Note: the PDK is modified. The flow below ran on ASAP7 with modified .lib files, in which the cells' delays, pin capacitances and power were randomly rescaled. The results are therefore not those of the original ASAP7. The other PDK files (.lef, .gds, wire RC) are unchanged.

<file path="src/rtl/fifo_wr_arbiter.sv">
// Round-robin, burst-locked arbiter sharing the async_fifo write port; FIFO_WR_ARB_PRIO_EN makes requester 0 strict-priority.
// Latency: one arbitration cycle from req_valid to first beat, one bubble cycle between bursts.
// Backpressure: wfull stalls the owner combinationally (req_ready/winc low) while the grant is held.
module fifo_wr_arbiter #(
  parameter type data_t    = logic [7:0],
  parameter int  N_REQ     = 4,
  parameter int  MAX_BURST = 4
) (
  input  logic                    wclk,
  input  logic                    wrst,
  input  logic [N_REQ-1:0]        req_valid,
  input  data_t [N_REQ-1:0]       req_data,
  output logic [N_REQ-1:0]        req_ready,
  output logic [N_REQ-1:0]        gnt,
  output data_t                   wdata,
  output logic                    winc,
  input  logic                    wfull
);
  localparam int IW = (N_REQ > 1) ? $clog2(N_REQ) : 1;
  localparam int CW = $clog2(MAX_BURST + 1);

  typedef enum logic {IDLE, BURST} state_t;

  state_t           state;
  logic [IW-1:0]    owner;
  logic [IW-1:0]    rr_ptr;
  logic [IW-1:0]    pick;
  logic [CW-1:0]    beat_cnt;
  logic [N_REQ-1:0] rot;
  logic [IW:0]      pick_sum;
  logic             own_vld;
  logic             beat;
  logic             last_beat;

  // rot[k] is requester (rr_ptr + k) mod N_REQ; the lowest set bit wins.
  always_comb begin
    rot      = N_REQ'({req_valid, req_valid} >> rr_ptr);
    pick_sum = '0;
    for (int i = N_REQ - 1; i >= 0; i--) begin
      if (rot[i]) pick_sum = {1'b0, rr_ptr} + (IW+1)'(i);
    end
    pick = (pick_sum >= (IW+1)'(N_REQ)) ? IW'(pick_sum - (IW+1)'(N_REQ)) : IW'(pick_sum);
`ifdef FIFO_WR_ARB_PRIO_EN
    if (req_valid[0]) pick = '0;
`endif
  end

  assign own_vld   = req_valid[owner];
  assign beat      = (state == BURST) && own_vld && !wfull;
  assign last_beat = beat && (beat_cnt == CW'(MAX_BURST - 1));

  always_comb begin
    req_ready = '0;
    winc      = 1'b0;
    wdata     = '0;
    if (state == BURST) begin
      req_ready[owner] = !wfull;
      winc             = beat;
      wdata            = req_data[owner];
    end
  end

  always_ff @(posedge wclk) begin
    if (wrst) begin
      state    <= IDLE;
      owner    <= '0;
      rr_ptr   <= '0;
      beat_cnt <= '0;
      gnt      <= '0;
    end else begin
      case (state)
        IDLE: begin
          if (|req_valid) begin
            state     <= BURST;
            owner     <= pick;
            beat_cnt  <= '0;
            gnt       <= '0;
            gnt[pick] <= 1'b1;
          end
        end
        BURST: begin
          // An abandoned burst and a full burst both hand priority to the next index.
          if (!own_vld || last_beat) begin
            state  <= IDLE;
            gnt    <= '0;
            rr_ptr <= (owner == IW'(N_REQ - 1)) ? '0 : owner + IW'(1);
          end
          if (beat) beat_cnt <= beat_cnt + CW'(1);
        end
        default: begin
          state <= IDLE;
          gnt   <= '0;
        end
      endcase
    end
  end
endmodule
</file>
<file path="config.mk">
export PLATFORM = asap7
export DESIGN_NAME = fifo_wr_arbiter
export DESIGN_NICKNAME = d
export VERILOG_FILES = /design/src/rtl/fifo_wr_arbiter.sv
export SDC_FILE = /design/constraint.sdc
export NUM_CORES = 1
export LEC_CHECK = 0
export ABC_AREA = 0
export BC_NLDM_LIB_FILES = /design/modified/asap7sc7p5t_AO_RVT_FF_nldm_211120.lib /design/modified/asap7sc7p5t_INVBUF_RVT_FF_nldm_220122.lib /design/modified/asap7sc7p5t_OA_RVT_FF_nldm_211120.lib /design/modified/asap7sc7p5t_SIMPLE_RVT_FF_nldm_211120.lib /design/modified/asap7sc7p5t_SEQ_RVT_FF_nldm_220123.lib
export BUFFER_PORTS_ARGS = -buffer_cell BUFx2_ASAP7_75t_R
export CELL_PAD_IN_SITES_DETAIL_PLACEMENT = 0
export CELL_PAD_IN_SITES_GLOBAL_PLACEMENT = 1
export CORE_ASPECT_RATIO = 1.5
export CORE_MARGIN = 2
export CORE_UTILIZATION = 32
export CORNER = BC
export CTS_BUF_LIST = BUFx4_ASAP7_75t_R
export DETAILED_ROUTE_END_ITERATION = 12
export PLACE_DENSITY_LB_ADDON = 0.1
export SLEW_MARGIN = 20
export SYNTH_ARGS = -nofsm -noshare
export SYNTH_HDL_FRONTEND = slang
export SYNTH_SLANG_ARGS = --single-unit
</file>
<file path="constraint.sdc">
# times in ps, capacitances in fF
create_clock -name wclk -period 215 [get_ports wclk]
set_input_delay 10.75 -clock wclk [delete_from_list [all_inputs] [get_ports wclk]]
set_output_delay 10.75 -clock wclk [all_outputs]
set_load 3 [all_outputs]
</file>
<file path="asap7_excerpts/config.mk">
# From asap7/config.mk (excerpt)
# A value set with ?= is a default, which the design's own settings replace.
export DONT_USE_CELLS          = *x1p*_ASAP7* *xp*_ASAP7*
export DONT_USE_CELLS          += SDF* ICG*
export IO_PLACER_H             ?= M4
export IO_PLACER_V             ?= M5
export PLACE_DENSITY ?= 0.60
export MIN_ROUTING_LAYER       ?= M2
export MIN_CLK_ROUTING_LAYER   ?= M4
export MAX_ROUTING_LAYER       ?= M7
</file>
<file path="asap7_excerpts/tech.lef">
# From asap7/lef/asap7_tech_1x_201209.lef (excerpt)
LAYER M1
  TYPE ROUTING ;
  DIRECTION VERTICAL ;
  PITCH 0.036 ;
  WIDTH 0.018 ;
END M1
LAYER M2
  TYPE ROUTING ;
  DIRECTION HORIZONTAL ;
  WIDTH 0.018 ;
  PITCH 0.045 0.036 ;
END M2
LAYER M3
  TYPE ROUTING ;
  DIRECTION VERTICAL ;
  PITCH 0.036 ;
  WIDTH 0.018 ;
END M3
LAYER M4
  TYPE ROUTING ;
  DIRECTION HORIZONTAL ;
  PITCH 0.048 ;
  WIDTH 0.024 ;
END M4
LAYER M5
  TYPE ROUTING ;
  DIRECTION VERTICAL ;
  PITCH 0.048 ;
  WIDTH 0.024 ;
END M5
LAYER M6
  TYPE ROUTING ;
  DIRECTION HORIZONTAL ;
  PITCH 0.064 ;
  WIDTH 0.032 ;
END M6
LAYER M7
  TYPE ROUTING ;
  DIRECTION VERTICAL ;
  PITCH 0.064 ;
  WIDTH 0.032 ;
  TYPE ROUTING ;
  DIRECTION VERTICAL ;
END M7
# From asap7/lef/asap7sc7p5t_28_R_1x_220121a.lef (excerpt)
SITE asap7sc7p5t
  CLASS CORE ;
  SIZE 0.054 BY 0.270 ;
END asap7sc7p5t
</file>
<file path="asap7_excerpts/setRC.tcl">
# From asap7/setRC.tcl (excerpt)
# Resistance in kohm and capacitance in fF, per um of wire. Final timing uses extracted values instead.
set_layer_rc -layer M2 -resistance 4.62311E-02 -capacitance 1.84542E-01
set_layer_rc -layer M3 -resistance 3.63251E-02 -capacitance 1.53955E-01
set_layer_rc -layer M4 -resistance 2.03083E-02 -capacitance 1.89434E-01
set_layer_rc -layer M5 -resistance 1.93005E-02 -capacitance 1.71593E-01
set_layer_rc -layer M6 -resistance 1.18619E-02 -capacitance 1.76146E-01
set_layer_rc -layer M7 -resistance 1.25311E-02 -capacitance 1.47030E-01
set_wire_rc -signal -resistance 3.23151E-02 -capacitance 1.73323E-01
set_wire_rc -clock -resistance 5.13971E-02 -capacitance 1.44549E-01
</file>
<file path="asap7_excerpts/modified/cells.lib">
/* Modified .lib (not the original ASAP7 values) */
/* An excerpt, not the whole library; the values are the modified ones that the flow read. It holds,
   for a selection of cell families, the type with the most instances after synthesis of the first
   run. Some cells of the worst setup path after synthesis of the first run are included. Some of
   that path's arcs have their delay table, with only the index points near the path's slews and
   loads. The other tables are samples, cut to their first index points. Units and nominal
   conditions, the same in each file, are given once. Other cells, attributes and tables are
   omitted. */
/* /design/modified/asap7sc7p5t_AO_RVT_FF_nldm_211120.lib (modified) */
library (asap7sc7p5t_AO_RVT_FF_nldm_211120) {
  delay_model : table_lookup;
  capacitive_load_unit (1,ff);
  leakage_power_unit : "1pW";
  time_unit : "1ps";
  voltage_unit : "1V";
  nom_voltage : 0.77;
  lu_table_template (delay_template_7x7_x1) {
    variable_1 : input_net_transition;
    variable_2 : total_output_net_capacitance;
  }
  power_lut_template (power_template_7x7_x1) {
    variable_1 : input_transition_time;
    variable_2 : total_output_net_capacitance;
  }
  cell (AO21x1_ASAP7_75t_R) {
    area : 0.08748;
    leakage_power () {
      value : 45.9285;
    }
    pin (Y) {
      direction : output;
      function : "(A1 * A2) + (B)";
      timing () {
        related_pin : "A1";
        timing_sense : positive_unate;
        timing_type : combinational;
        cell_rise (delay_template_7x7_x1) {
          index_1 ("5, 10");
          index_2 ("0.72, 1.44, 2.88");
          values ( \
            "7.01413, 8.30809, 10.6258", \
            "7.51357, 8.80964, 11.1242" \
          );
        }
      }
      internal_power () {
        related_pin : "B";
        when : "(!A1 * !A2)";
        rise_power (power_template_7x7_x1) {
          index_1 ("5, 10");
          index_2 ("0.72, 1.44");
          values ( \
            "0.1283, 0.134336", \
            "0.122139, 0.127106" \
          );
        }
      }
    }
    pin (A1) {
      direction : input;
      capacitance : 0.446406;
    }
    pin (A2) {
      direction : input;
      capacitance : 0.456605;
    }
    pin (B) {
      direction : input;
      capacitance : 0.456813;
    }
  }
}
/* /design/modified/asap7sc7p5t_INVBUF_RVT_FF_nldm_220122.lib (modified) */
library (asap7sc7p5t_INVBUF_RVT_FF_nldm_211120) {
  lu_table_template (delay_template_7x7_x1) {
    variable_1 : input_net_transition;
    variable_2 : total_output_net_capacitance;
  }
  cell (BUFx2_ASAP7_75t_R) {
    area : 0.0729;
    leakage_power () {
      value : 68.7131;
    }
    pin (Y) {
      direction : output;
      function : "A";
    }
    pin (A) {
      direction : input;
      capacitance : 0.571272;
    }
  }
  cell (BUFx6f_ASAP7_75t_R) {
    area : 0.1458;
    pin (Y) {
      direction : output;
      function : "A";
      timing () {
        related_pin : "A";
        timing_sense : positive_unate;
        timing_type : combinational;
        cell_rise (delay_template_7x7_x1) {
          index_1 ("5, 10");
          index_2 ("2.88, 5.76, 11.52");
          values ( \
            "10.956, 12.6207, 15.4995", \
            "12.5001, 14.1564, 17.0102" \
          );
        }
      }
    }
    pin (A) {
      direction : input;
      capacitance : 1.31983;
    }
  }
  cell (INVx1_ASAP7_75t_R) {
    area : 0.04374;
    leakage_power () {
      value : 23.4837;
    }
    pin (Y) {
      direction : output;
      function : "!A";
    }
    pin (A) {
      direction : input;
      capacitance : 0.574321;
    }
  }
  cell (INVx2_ASAP7_75t_R) {
    area : 0.05832;
    pin (Y) {
      direction : output;
      function : "!A";
      timing () {
        related_pin : "A";
        timing_sense : negative_unate;
        timing_type : combinational;
        cell_rise (delay_template_7x7_x1) {
          index_1 ("20, 40");
          index_2 ("1.44, 2.88");
          values ( \
            "5.61609, 7.65877", \
            "7.46504, 10.1667" \
          );
        }
      }
    }
    pin (A) {
      direction : input;
      capacitance : 1.10918;
    }
  }
}
/* /design/modified/asap7sc7p5t_OA_RVT_FF_nldm_211120.lib (modified) */
library (asap7sc7p5t_OA_RVT_FF_nldm_211120) {
  lu_table_template (delay_template_7x7_x1) {
    variable_1 : input_net_transition;
    variable_2 : total_output_net_capacitance;
  }
  cell (OA211x2_ASAP7_75t_R) {
    area : 0.11664;
    leakage_power () {
      value : 58.2311;
    }
    pin (Y) {
      direction : output;
      function : "(A1 * B * C) + (A2 * B * C)";
      timing () {
        related_pin : "A2";
        timing_sense : positive_unate;
        timing_type : combinational;
        cell_rise (delay_template_7x7_x1) {
          index_1 ("5, 10");
          index_2 ("1.44, 2.88");
          values ( \
            "11.1575, 12.8716", \
            "11.8666, 13.5545" \
          );
        }
      }
    }
    pin (A1) {
      direction : input;
      capacitance : 0.400463;
    }
    pin (A2) {
      direction : input;
      capacitance : 0.42211;
    }
    pin (B) {
      direction : input;
      capacitance : 0.323393;
    }
    pin (C) {
      direction : input;
      capacitance : 0.330973;
    }
  }
}
/* /design/modified/asap7sc7p5t_SIMPLE_RVT_FF_nldm_211120.lib (modified) */
library (asap7sc7p5t_SIMPLE_RVT_FF_nldm_250407) {
  lu_table_template (delay_template_7x7) {
    variable_1 : input_net_transition;
    variable_2 : total_output_net_capacitance;
  }
  power_lut_template (power_template_7x7) {
    variable_1 : input_transition_time;
    variable_2 : total_output_net_capacitance;
  }
  cell (AND2x2_ASAP7_75t_R) {
    area : 0.08748;
    cell_leakage_power : 73.1116;
    leakage_power () {
      value : 73.1116;
    }
    pin (Y) {
      direction : output;
      function : "(A * B)";
      internal_power () {
        related_pin : "B";
        rise_power (power_template_7x7) {
          index_1 ("5, 10, 20");
          index_2 ("1.44, 2.88, 5.76");
          values ( \
            "0.537051, 0.554985, 0.572247", \
            "0.52893, 0.544606, 0.563614", \
            "0.51871, 0.528406, 0.548767" \
          );
        }
      }
    }
    pin (A) {
      direction : input;
      capacitance : 0.446766;
    }
    pin (B) {
      direction : input;
      capacitance : 0.455839;
    }
  }
  cell (AND5x1_ASAP7_75t_R) {
    area : 0.11664;
    pin (Y) {
      direction : output;
      function : "(A * B * C * D * E)";
      timing () {
        related_pin : "E";
        timing_sense : positive_unate;
        timing_type : combinational;
        cell_rise (delay_template_7x7) {
          index_1 ("5, 10, 20");
          index_2 ("5.76, 11.52");
          values ( \
            "39.3646, 53.8455", \
            "39.9465, 54.426", \
            "40.8675, 55.3463" \
          );
        }
      }
    }
    pin (A) {
      direction : input;
      capacitance : 0.446967;
    }
    pin (B) {
      direction : input;
      capacitance : 0.411621;
    }
    pin (C) {
      direction : input;
      capacitance : 0.410505;
    }
    pin (D) {
      direction : input;
      capacitance : 0.41025;
    }
    pin (E) {
      direction : input;
      capacitance : 0.44272;
    }
  }
  cell (NAND2x1_ASAP7_75t_R) {
    area : 0.08748;
    cell_leakage_power : 33.5905;
    leakage_power () {
      value : 33.5905;
    }
    pin (Y) {
      direction : output;
      function : "(!A) + (!B)";
      timing () {
        related_pin : "A";
        timing_sense : negative_unate;
        timing_type : combinational;
        cell_rise (delay_template_7x7) {
          index_1 ("5, 10");
          index_2 ("0.72, 1.44, 2.88");
          values ( \
            "7.21209, 9.0742, 12.6938", \
            "8.7364, 10.6096, 14.2539" \
          );
        }
      }
    }
    pin (A) {
      direction : input;
      capacitance : 0.766076;
    }
    pin (B) {
      direction : input;
      capacitance : 0.76719;
    }
  }
  cell (NOR2x1_ASAP7_75t_R) {
    area : 0.08748;
    cell_leakage_power : 23.8539;
    leakage_power () {
      value : 23.8539;
    }
    pin (Y) {
      direction : output;
      function : "(!A * !B)";
      timing () {
        related_pin : "A";
        timing_sense : negative_unate;
        timing_type : combinational;
        cell_rise (delay_template_7x7) {
          index_1 ("5, 10");
          index_2 ("0.72, 1.44");
          values ( \
            "3.91273, 5.00209", \
            "4.61554, 5.73967" \
          );
        }
      }
    }
    pin (A) {
      direction : input;
      capacitance : 0.81708;
    }
    pin (B) {
      direction : input;
      capacitance : 0.828143;
    }
  }
  cell (OR2x2_ASAP7_75t_R) {
    area : 0.08748;
    cell_leakage_power : 75.8273;
    leakage_power () {
      value : 75.8273;
    }
    pin (Y) {
      direction : output;
      function : "(A) + (B)";
    }
    pin (A) {
      direction : input;
      capacitance : 0.597084;
    }
    pin (B) {
      direction : input;
      capacitance : 0.594924;
    }
  }
  cell (OR3x2_ASAP7_75t_R) {
    area : 0.10206;
    pin (Y) {
      direction : output;
      function : "(A) + (B) + (C)";
      timing () {
        related_pin : "B";
        timing_sense : positive_unate;
        timing_type : combinational;
        cell_rise (delay_template_7x7) {
          index_1 ("10, 20, 40");
          index_2 ("1.44, 2.88");
          values ( \
            "7.88446, 9.18007", \
            "9.39936, 10.7027", \
            "11.4252, 12.7512" \
          );
        }
      }
    }
    pin (A) {
      direction : input;
      capacitance : 0.680754;
    }
    pin (B) {
      direction : input;
      capacitance : 0.637659;
    }
    pin (C) {
      direction : input;
      capacitance : 0.669144;
    }
  }
  cell (XOR2x2_ASAP7_75t_R) {
    area : 0.16038;
    cell_leakage_power : 96.2092;
    leakage_power () {
      value : 96.2092;
    }
    pin (Y) {
      direction : output;
      function : "(A * !B) + (!A * B)";
      timing () {
        related_pin : "A";
        timing_sense : non_unate;
        timing_type : combinational;
        cell_rise (delay_template_7x7) {
          index_1 ("5, 10, 20");
          index_2 ("1.44, 2.88");
          values ( \
            "16.899, 18.7903", \
            "17.9725, 19.8668", \
            "19.8394, 21.7353" \
          );
        }
      }
    }
    pin (A) {
      direction : input;
      capacitance : 0.826536;
    }
    pin (B) {
      direction : input;
      capacitance : 0.897844;
    }
  }
}
/* /design/modified/asap7sc7p5t_SEQ_RVT_FF_nldm_220123.lib (modified) */
library (asap7sc7p5t_SEQ_RVT_FF_nldm_220123) {
  lu_table_template (delay_template_7x7) {
    variable_1 : input_net_transition;
    variable_2 : total_output_net_capacitance;
  }
  power_lut_template (passive_power_template_7x1) {
    variable_1 : input_transition_time;
  }
  cell (DFFHQNx1_ASAP7_75t_R) {
    area : 0.2916;
    leakage_power () {
      value : 129.6;
    }
    pin (QN) {
      direction : output;
      function : "IQN";
      timing () {
        related_pin : "CLK";
        timing_sense : non_unate;
        timing_type : rising_edge;
        cell_fall (delay_template_7x7) {
          index_1 ("5, 10, 20");
          index_2 ("2.88, 5.76, 11.52");
          values ( \
            "36.5776, 44.3744, 57.3787", \
            "37.9236, 45.7195, 58.7109", \
            "40.3083, 48.1068, 61.1248" \
          );
        }
      }
    }
    pin (CLK) {
      direction : input;
      capacitance : 0.475029;
      internal_power () {
        when : "(!D * !QN)";
        fall_power (passive_power_template_7x1) {
          index_1 ("5, 10");
          values ( \
            "0.613148, 0.608199" \
          );
        }
      }
    }
    pin (D) {
      direction : input;
      capacitance : 0.565429;
    }
    ff (IQN,IQNN) {
      clocked_on : "CLK";
      next_state : "!D";
    }
  }
}
</file>
(results with the modified .lib)
Word level (Yosys, flattened, before mapping)
Index checks and enable logic that the tools add are counted.
{"block": "totals", "out_inout_bits": 17, "inputBits": 39, "word_cells": 63, "register_bits": 12}
{"block": "classes", "shifts": 1, "bitwise_logic": 2, "eq_ne": 5, "n_reduce_logical": 13, "muxes": 26, "order_cmp": 5, "n_addsub": 6}
{"cell": "$mux W3", "n": 6}
{"cell": "$bmux W8 S2", "n": 1}
{"cell": "$mux W8", "n": 2}
{"cell": "$mux W4", "n": 3}
{"cell": "$pmux W4 S2", "n": 1}
{"cell": "$reduce_and A2 Y1", "n": 4}
{"cell": "$shr A8 B2 Y4", "n": 1}
{"cell": "$add A2 B2 Y3 const B", "n": 2}
{"cell": "$lt A2 B3 Y1 const B", "n": 2}
{"cell": "$mux W1", "n": 6}
{"cell": "$pmux W3 S2", "n": 1}
{"cell": "$logic_and A1 B1 Y1", "n": 5}
{"cell": "$and A4 B4 Y4", "n": 1}
{"cell": "$demux W1 S2", "n": 2}
{"cell": "$ge A2 B1 Y1 const B", "n": 2}
{"cell": "$mux W2", "n": 2}
{"cell": "$ne A2 B1 Y1 const B", "n": 2}
{"cell": "$reduce_or A4 Y1", "n": 1}
{"cell": "$add A2 B1 Y3 const B", "n": 1}
{"cell": "$add A3 B1 Y3 const B", "n": 1}
{"cell": "$eq A3 B2 Y1 const B", "n": 1}
{"cell": "$ge A3 B3 Y1 const B", "n": 1}
{"cell": "$add A2 B1 Y2 const B", "n": 1}
{"cell": "$bmux W1 S2", "n": 1}
{"cell": "other kinds (7)", "n": 8}

Longest topological paths before layout
Gate-level depths: netlist of the first run.
{"block": "logic_depth", "ltp_word": 13, "ltp_mapped": 7, "mapped_depth_nobuf": 5}

Least setup slack after synthesis of the first run
OpenSTA, ideal clock, no wires.
{"block": "synth_timing", "path_kind": "register to register", "from": "register owner[0]", "to": "register beat_cnt[1]", "setup_ps": 12.9, "setup_slack_ps": 76.8, "n_path_buf": 2, "path_stages_with_launch": 8, "period_less_slack_ps": 138.2, "required_ps": 202.1, "arrival_time_ps": 125.3, "cell_sequence": "DFFHQNx1 -> INVx2 -> BUFx6f -> AO21x1 -> OA211x2 -> BUFx6f -> AND5x1 -> OR3x2"}
{"block": "synth_via", "elab_chain_cells": 6}
{"element": "start: declaration", "line": "25", "text": "logic [IW-1:0] owner;"}
{"element": "start signal: assignment", "line": "75", "text": "owner <= pick;"}
{"element": "$bmux W1 S2", "line": "48", "text": "assign own_vld = req_valid[owner];"}
{"element": "$mux W1 (implied by the code)", "line": "48"}
{"element": "$logic_and A1 B1 Y1 (2 in a row)", "line": "49", "text": "assign beat = (state == BURST) && own_vld && !wfull;"}
{"element": "$ne A2 B1 Y1 (no line)"}
{"element": "$reduce_and A2 Y1 (no line)"}
{"element": "end signal: assignment", "line": "88", "text": "if (beat) beat_cnt <= beat_cnt + CW'(1);"}
{"element": "end: declaration", "line": "28", "text": "logic [CW-1:0] beat_cnt;"}
No other way between the ends. The select of a mux whose other input is x is not followed.
A chain may end at the register's enable or synchronous reset.

Cells and area after synthesis of the first run, for the excerpt's cell types
{"lib_cell": "AND2x2", "n": 20, "area_um2": 1.750}
{"lib_cell": "AO21x1", "n": 20, "area_um2": 1.750}
{"lib_cell": "BUFx2", "n": 20, "area_um2": 1.458}
{"lib_cell": "OA211x2", "n": 13, "area_um2": 1.516}
{"lib_cell": "DFFHQNx1", "n": 12, "area_um2": 3.499}
{"lib_cell": "INVx1", "n": 12, "area_um2": 0.525}
{"lib_cell": "OR2x2", "n": 9, "area_um2": 0.787}
{"lib_cell": "NAND2x1", "n": 7, "area_um2": 0.612}
{"lib_cell": "NOR2x1", "n": 4, "area_um2": 0.350}
{"lib_cell": "BUFx6f", "n": 2, "area_um2": 0.292}
{"lib_cell": "XOR2x2", "n": 1, "area_um2": 0.160}
{"lib_cell": "AND5x1", "n": 1, "area_um2": 0.117}
{"lib_cell": "OR3x2", "n": 1, "area_um2": 0.102}
{"lib_cell": "INVx2", "n": 1, "area_um2": 0.058}
{"lib_cell": "types not in the excerpt (15)", "n": 30, "area_um2": 3.922}
{"lib_cell": "total", "n": 153, "area_um2": 16.898}

Cell delays on the worst setup path before layout of the first run
OpenSTA, ideal clock, no wires.
{"block": "synth_launch", "path_kind": "register to register", "launch_clock_arrival_ps": 0.0}
{"lib_cell": "DFFHQNx1", "pins": "CLK to QN", "edge_in_out": "rise to fall", "input_transition_ps": 0.0, "load_fF": 4.00, "cell_delay_ps": 38.3, "out_arrival_ps": 38.3}
{"lib_cell": "INVx2", "pins": "A to Y", "edge_in_out": "fall to rise", "input_transition_ps": 26.4, "load_fF": 2.03, "cell_delay_ps": 7.1, "out_arrival_ps": 45.4}
{"lib_cell": "BUFx6f", "pins": "A to Y", "edge_in_out": "rise to rise", "input_transition_ps": 8.5, "load_fF": 4.59, "cell_delay_ps": 13.0, "out_arrival_ps": 58.4}
{"lib_cell": "AO21x1", "pins": "A1 to Y", "edge_in_out": "rise to rise", "input_transition_ps": 7.8, "load_fF": 1.12, "cell_delay_ps": 8.0, "out_arrival_ps": 66.4}
{"lib_cell": "OA211x2", "pins": "A2 to Y", "edge_in_out": "rise to rise", "input_transition_ps": 5.7, "load_fF": 1.32, "cell_delay_ps": 11.1, "out_arrival_ps": 77.5}
{"lib_cell": "BUFx6f", "pins": "A to Y", "edge_in_out": "rise to rise", "input_transition_ps": 5.9, "load_fF": 7.01, "cell_delay_ps": 13.5, "out_arrival_ps": 91.1}
{"lib_cell": "AND5x1", "pins": "E to Y", "edge_in_out": "rise to rise", "input_transition_ps": 10.2, "load_fF": 0.63, "cell_delay_ps": 27.1, "out_arrival_ps": 118.1}
{"lib_cell": "OR3x2", "pins": "B to Y", "edge_in_out": "rise to rise", "input_transition_ps": 10.7, "load_fF": 0.57, "cell_delay_ps": 7.2, "out_arrival_ps": 125.3}
{"block": "synth_capture", "arrival_time_ps": 125.3, "required_ps": 202.1, "setup_slack_ps": 76.8}

(results with the modified .lib)
==> results of run 1 <==
-- routing by layer --
layer / vias up / wire length (µm) / GRT usage
M1: 612 / - / -
M2: 783 / 164 / 0.0762
M3: 86 / 236 / 0.0951
M4: 33 / 40 / 0.0182
M5: 0 / 37 / 0.0191
M6: 0 / 0 / 0
M7: - / 0 / 0
-- report_power, final --
| part | internal (mW) | switching (mW) |
|---|---|---|
| Combinational | 0.0753 | 0.0712 |
| Sequential | 0.0821 | 0.00852 |
| Clock | 0.0208 | 0.0283 |
-- sequential cells by signal, indices dropped and copies added, names as in the netlist --
name and flops:
gnt 4, beat_cnt 3, rr_ptr 2, state 1
owner 2
-- cell usage in the layout, fill, tap and decap left out, drive strengths merged --
| cell | count |
|---|---|
| AO211 | 1 |
| AO32 | 2 |
| AO221 | 2 |
| BUF | 66 |
| OR3 | 4 |
| AO21 | 20 |
| AOI21 | 2 |
| AND5 | 1 |
| NAND2 | 7 |
| AOI211 | 1 |
| OA211 | 13 |
| NAND3 | 3 |
| INV | 14 |
| DFFHQN | 12 |
| OR2 | 9 |
| AOI22 | 1 |
| OAI22 | 2 |
| AND3 | 6 |
| AND2 | 20 |
| AO22 | 2 |
| NOR2 | 4 |
| OAI21 | 1 |
| OR4 | 3 |
| XOR2 | 1 |
| OA221 | 1 |
-- cells by family after synthesis --
logic type                after synthesis
xor gates and xnor gates                1
and+or+nand+nor                        57
buffers and inverters                  35
DFF                                    12
AOI/OAI and AO/OA                      48
-- timing repair --
item,in CTS,in global routing
hold buffers,6,0
endpoints found under the setup margin,0,0
hold endpoints to repair,6,0
-- final cells by class --
class	instances	area [µm²]	area share
Inverter	13	0.583	0.0265
Multi-Input combinational cell	106	11.1	0.503
Clock buffer	3	0.306	0.0139
Sequential cell	12	3.50	0.159
Tap cell	64	1.87	0.0848
Clock inverter	1	0.0583	0.00265
Timing Repair Buffer	63	4.62	0.210
-- worst reg2reg max path, stage by stage (launching register included) --
cell and delay [ps]:
DFFHQNx1 45, INVx2 18, AO211x2 15, OA211x2 15, AND5x1 29, OR3x2 7
-- path summary, 6_finish.rpt --
kind | from | end | cells past startpoint | slack, ps
setup / recovery | owner[0] | wdata[5] | 6 | 30
hold / removal | req_valid[1] | gnt[3] | 4 | 2
setup reg to reg | owner[0] | beat_cnt[1] | 5 | 80
hold reg to reg | gnt[3] | gnt[3] | 1 | 28
==> results.yml, run 1 <==
logic_synthesis:
  yosys.area_share.adder: 0
  synthCells: 153
  synth_compound_area_frac: 0.324
  synth-seq-cells: 12
  synthDominantCellAreaShare: 0.207
  synth_comb_area_leader: "compound AO/OA/AOI/OAI gates"
  yosys_warnings: 1
  yosysTopAreaCell: "DFFHQNx1"
  synth-simple-area-share: 0.321
  synth.top_cells.by_area: "DFFHQNx1, AND2x2, AO21x1"
  synth_xor_area_frac: 0.00949
  netlist_area_um2: 16.9
  synth_seq_area_share: 0.207
  synth_cell_types: 29
  synth.avg_cell_area_um2: 0.110
  synth_common_cells: "AND2x2, AO21x1, BUFx2, OA211x2"
  ys_async_sr_fraction: 0
  synth_fp_nets: 192
  synth_flop_cell: "DFFHQNx1"
critical_path:
  crit_path_max_incr_delay_ps: 45
  crit_chain: "BUFx3, AND2x2, AO21x1, OR2x2, OA211x2, BUFx2"
  critical_path_buf_inv_count: 2
  cp_data_required_time_ps: 204
  start_kind: "register"
  path_class: "register to output pin"
  crit_path_end_kind: "output pin"
  arrival_ps: 174
  crit_family: "flip-flops"
  crit_slowest_cell: "DFFHQNx1"
  path_max_fanout: 19
timing:
  rsz0062_at_grt: "no"
  clock_skew_ps: 1.25
  max_freq_mhz: 5400
  whs_ps: 1.54
  drv_slew: 0
  slew_headroom: 0.888
  worstMarginPinSlew_ps: 35.9
  fin_setup_tns_ps: 0
  fin_crit_ps: 185
  fin_crit_sh: 0.861
  final-hold-violation-count: 0
  setup_viol: 0
  setup_ws_ps: 30.0
route:
  route.detailed.wl_per_inst_um: 1.82
  routed_wl_um: 478
  dr.pass1.iters: 2
  antenna_left: 0
  drtIter0Drc: 21
  drc: 0
  vias: 1514
  vias_per_cell: 5.78
final_layout:
  nets: 238
  fin_area_um2: 22.0
  post-route-util: 0.437
  stdcell_count: 262
  n_antenna_cell: 0
  drive_gt1_frac: 0.581
  fillers: 304
  area_delta_synth_final_pct: 30.2
status:
  status: "completed"
clocking:
  numCtsBuffers: 3
  cts_setup_buffers: 0
  h-tree-depth: 1
  clkLatencyLatePin_ps: 35
  tritoncts: "built"
  cts_sinks: 12
  cts_root_buffer: "BUFx4"
  ctsResizeCount: 0
  cts.reportedPaths.clkPinSlew_ps: 12
  clockBufferDepth: 2
flow_run:
  drv_cap: 0
pwr:
  powerDensity_mw_per_mm2: 13000
  max-vdd-ir-drop_mv: 4.82
  p_total_mw: 0.286
  leakage_nw: 9.46
floorplan:
  row_count: 32
  dieArea_um2: 128
  core_um2: 50.4
  die_w_um: 9.93
  dieHeight_um: 12.9
  start_util: 0.335
  io_pins: 56
grt:
  grt_pass1_vias: 1484
  grt-ovfl-total: 0
  gr-usage-all-layers: 0.0431
  grt_start_max_net_pins: 21
  grt_pass1_wl_um: 723
place:
  gp_congestion: 0.492
  post-place-ws_ps: 68.5
  dp_hpwl_um: 397
  port_buffers: 55
  place_inst: 252
  placed_area_um2: 21.2
worst_hold_path:
  hold_path_class: "input pin to register"
Power figures use the tool's default switching activity.
==> run 2: changes to the inputs <==
==> constraint.sdc (replaced) <==
# times in ps, capacitances in fF
create_clock -name wclk -period 190 [get_ports wclk]
set_input_delay 9.5 -clock wclk [delete_from_list [all_inputs] [get_ports wclk]]
set_output_delay 9.5 -clock wclk [all_outputs]
set_load 3 [all_outputs]
(results with the modified .lib)
==> run 2 against run 1 <==
Net effect:
- clock skew is 0.32 ps lower
- largest power group unchanged
- sequential cell count stayed put
- cell area is 0.40% higher
==> results.yml, run 2 (synthesized netlist as in run 1, its figures left out) <==
grt:
  grt-ovfl-total: 0
  grt_pass1_wl_um: 740
  grt_pass1_vias: 1528
  grt_start_max_net_pins: 21
  gr-usage-all-layers: 0.0440
final_layout:
  drive_gt1_frac: 0.588
  regMostFlops: "gnt"
  top_regs: "gnt: 4 flops, beat_cnt: 3 flops"
  n_antenna_cell: 0
  stdcell_count: 263
  area_delta_synth_final_pct: 30.7
  fillers: 316
  post-route-util: 0.438
  final_cell_mix: "BUFx2, AND2x2, AO21x1"
  mostFrequentLayoutCell: "BUFx2"
  nets: 239
  largest_register_ffs: 4
  fin_area_um2: 22.1
critical_path:
  start_kind: "register"
  cp_data_required_time_ps: 181
  path_max_fanout: 15
  worstRegToRegCells: 5
  path_class: "register to output pin"
  crit_path_end_kind: "output pin"
  arrival_ps: 174
place:
  post-place-ws_ps: 40.6
  gp_congestion: 0.503
  placed_area_um2: 21.2
  place_inst: 252
  dp_hpwl_um: 393
  port_buffers: 55
clocking:
  cts.reportedPaths.clkPinSlew_ps: 12
  clockBufferDepth: 2
  cts_setup_buffers: 0
  tritoncts: "built"
  h-tree-depth: 1
  numCtsBuffers: 3
  cts_root_buffer: "BUFx4"
  cts_sinks: 12
  clkLatencyLatePin_ps: 35
timing:
  max_freq_mhz: 5450
  final-hold-violation-count: 0
  whs_ps: 1.74
  clock_skew_ps: 0.927
  setup_ws_ps: 6.61
  fin_crit_ps: 183
  rsz0062_at_grt: "no"
  drv_slew: 0
  setup_viol: 0
  worstMarginPinSlew_ps: 36.6
  fin_crit_sh: 0.965
  slew_headroom: 0.885
  fin_setup_tns_ps: 0
route:
  drc: 0
  antenna_left: 0
  routed_wl_um: 479
  vias_per_cell: 5.77
  drtIter0Drc: 41
  dr.pass1.iters: 3
  vias: 1518
  route.detailed.wl_per_inst_um: 1.82
floorplan:
  dieHeight_um: 12.9
  io_pins: 56
  start_util: 0.335
  dieArea_um2: 128
  die_w_um: 9.93
  row_count: 32
  core_um2: 50.4
worst_hold_path:
  hold_path_class: "input pin to register"
  worstHoldPathCells: 4
pwr:
  leakage_nw: 9.54
  powerDensity_mw_per_mm2: 14700
  p_total_mw: 0.324
  max-vdd-ir-drop_mv: 5.05
flow_run:
  drv_cap: 0
status:
  status: "completed"
run 2: what timing repair did:
action                                  CTS  global route
gates resized for setup                   0             1
endpoints found under the hold margin     8             0
endpoints found under the setup margin    0             5
hold buffers                              7             0
run 2: cell type report:
cell class | instances | area, µm² | share of cell area
clock buffers | 3 | 0.306 | 0.0139
multi-input cells | 106 | 11.1 | 0.501
repair buffers | 64 | 4.69 | 0.213
flip-flops and latches | 12 | 3.51 | 0.159
well taps | 64 | 1.87 | 0.0845
clock inverters | 1 | 0.0583 | 0.00264
inverters | 13 | 0.583 | 0.0264
run 2: final timing paths:
| kind | from | end | slack [ps] |
|---|---|---|---|
| setup / recovery | owner[0] | wdata[3] | 7 |
| hold reg to reg | gnt[1] | gnt[1] | 28 |
| setup reg to reg | owner[0] | beat_cnt[1] | 51 |
| hold / removal | wrst | gnt[3] | 2 |
run 2: critical path, cell delays in order (launching register included):
cell and delay (ps):
DFFHQNx2 48, BUFx3 25, AND2x2 17, AO21x1 8, OR2x2 8, OA211x2 14
BUFx2 16
run 2: metal layers:
metal	wire length [µm]	part of all wire	global-route usage	up-vias
M5	38	0.079	0.0204	0
M3	228	0.48	0.0927	91
M2	174	0.36	0.0843	780
M7	0	0	0	-
M1	-	-	-	614
M6	0	0	0	0
M4	39	0.081	0.0160	33
run 2: power breakdown:
| group | leakage, nW | internal (mW) | total (mW) | switching [mW] |
|---|---|---|---|---|
| Clock | 0.204 | 0.0235 | 0.0550 | 0.0315 |
| Sequential | 1.71 | 0.0933 | 0.104 | 0.0105 |
| Combinational | 7.62 | 0.0859 | 0.165 | 0.0794 |
| Total | 9.54 | 0.203 | 0.324 | 0.121 |
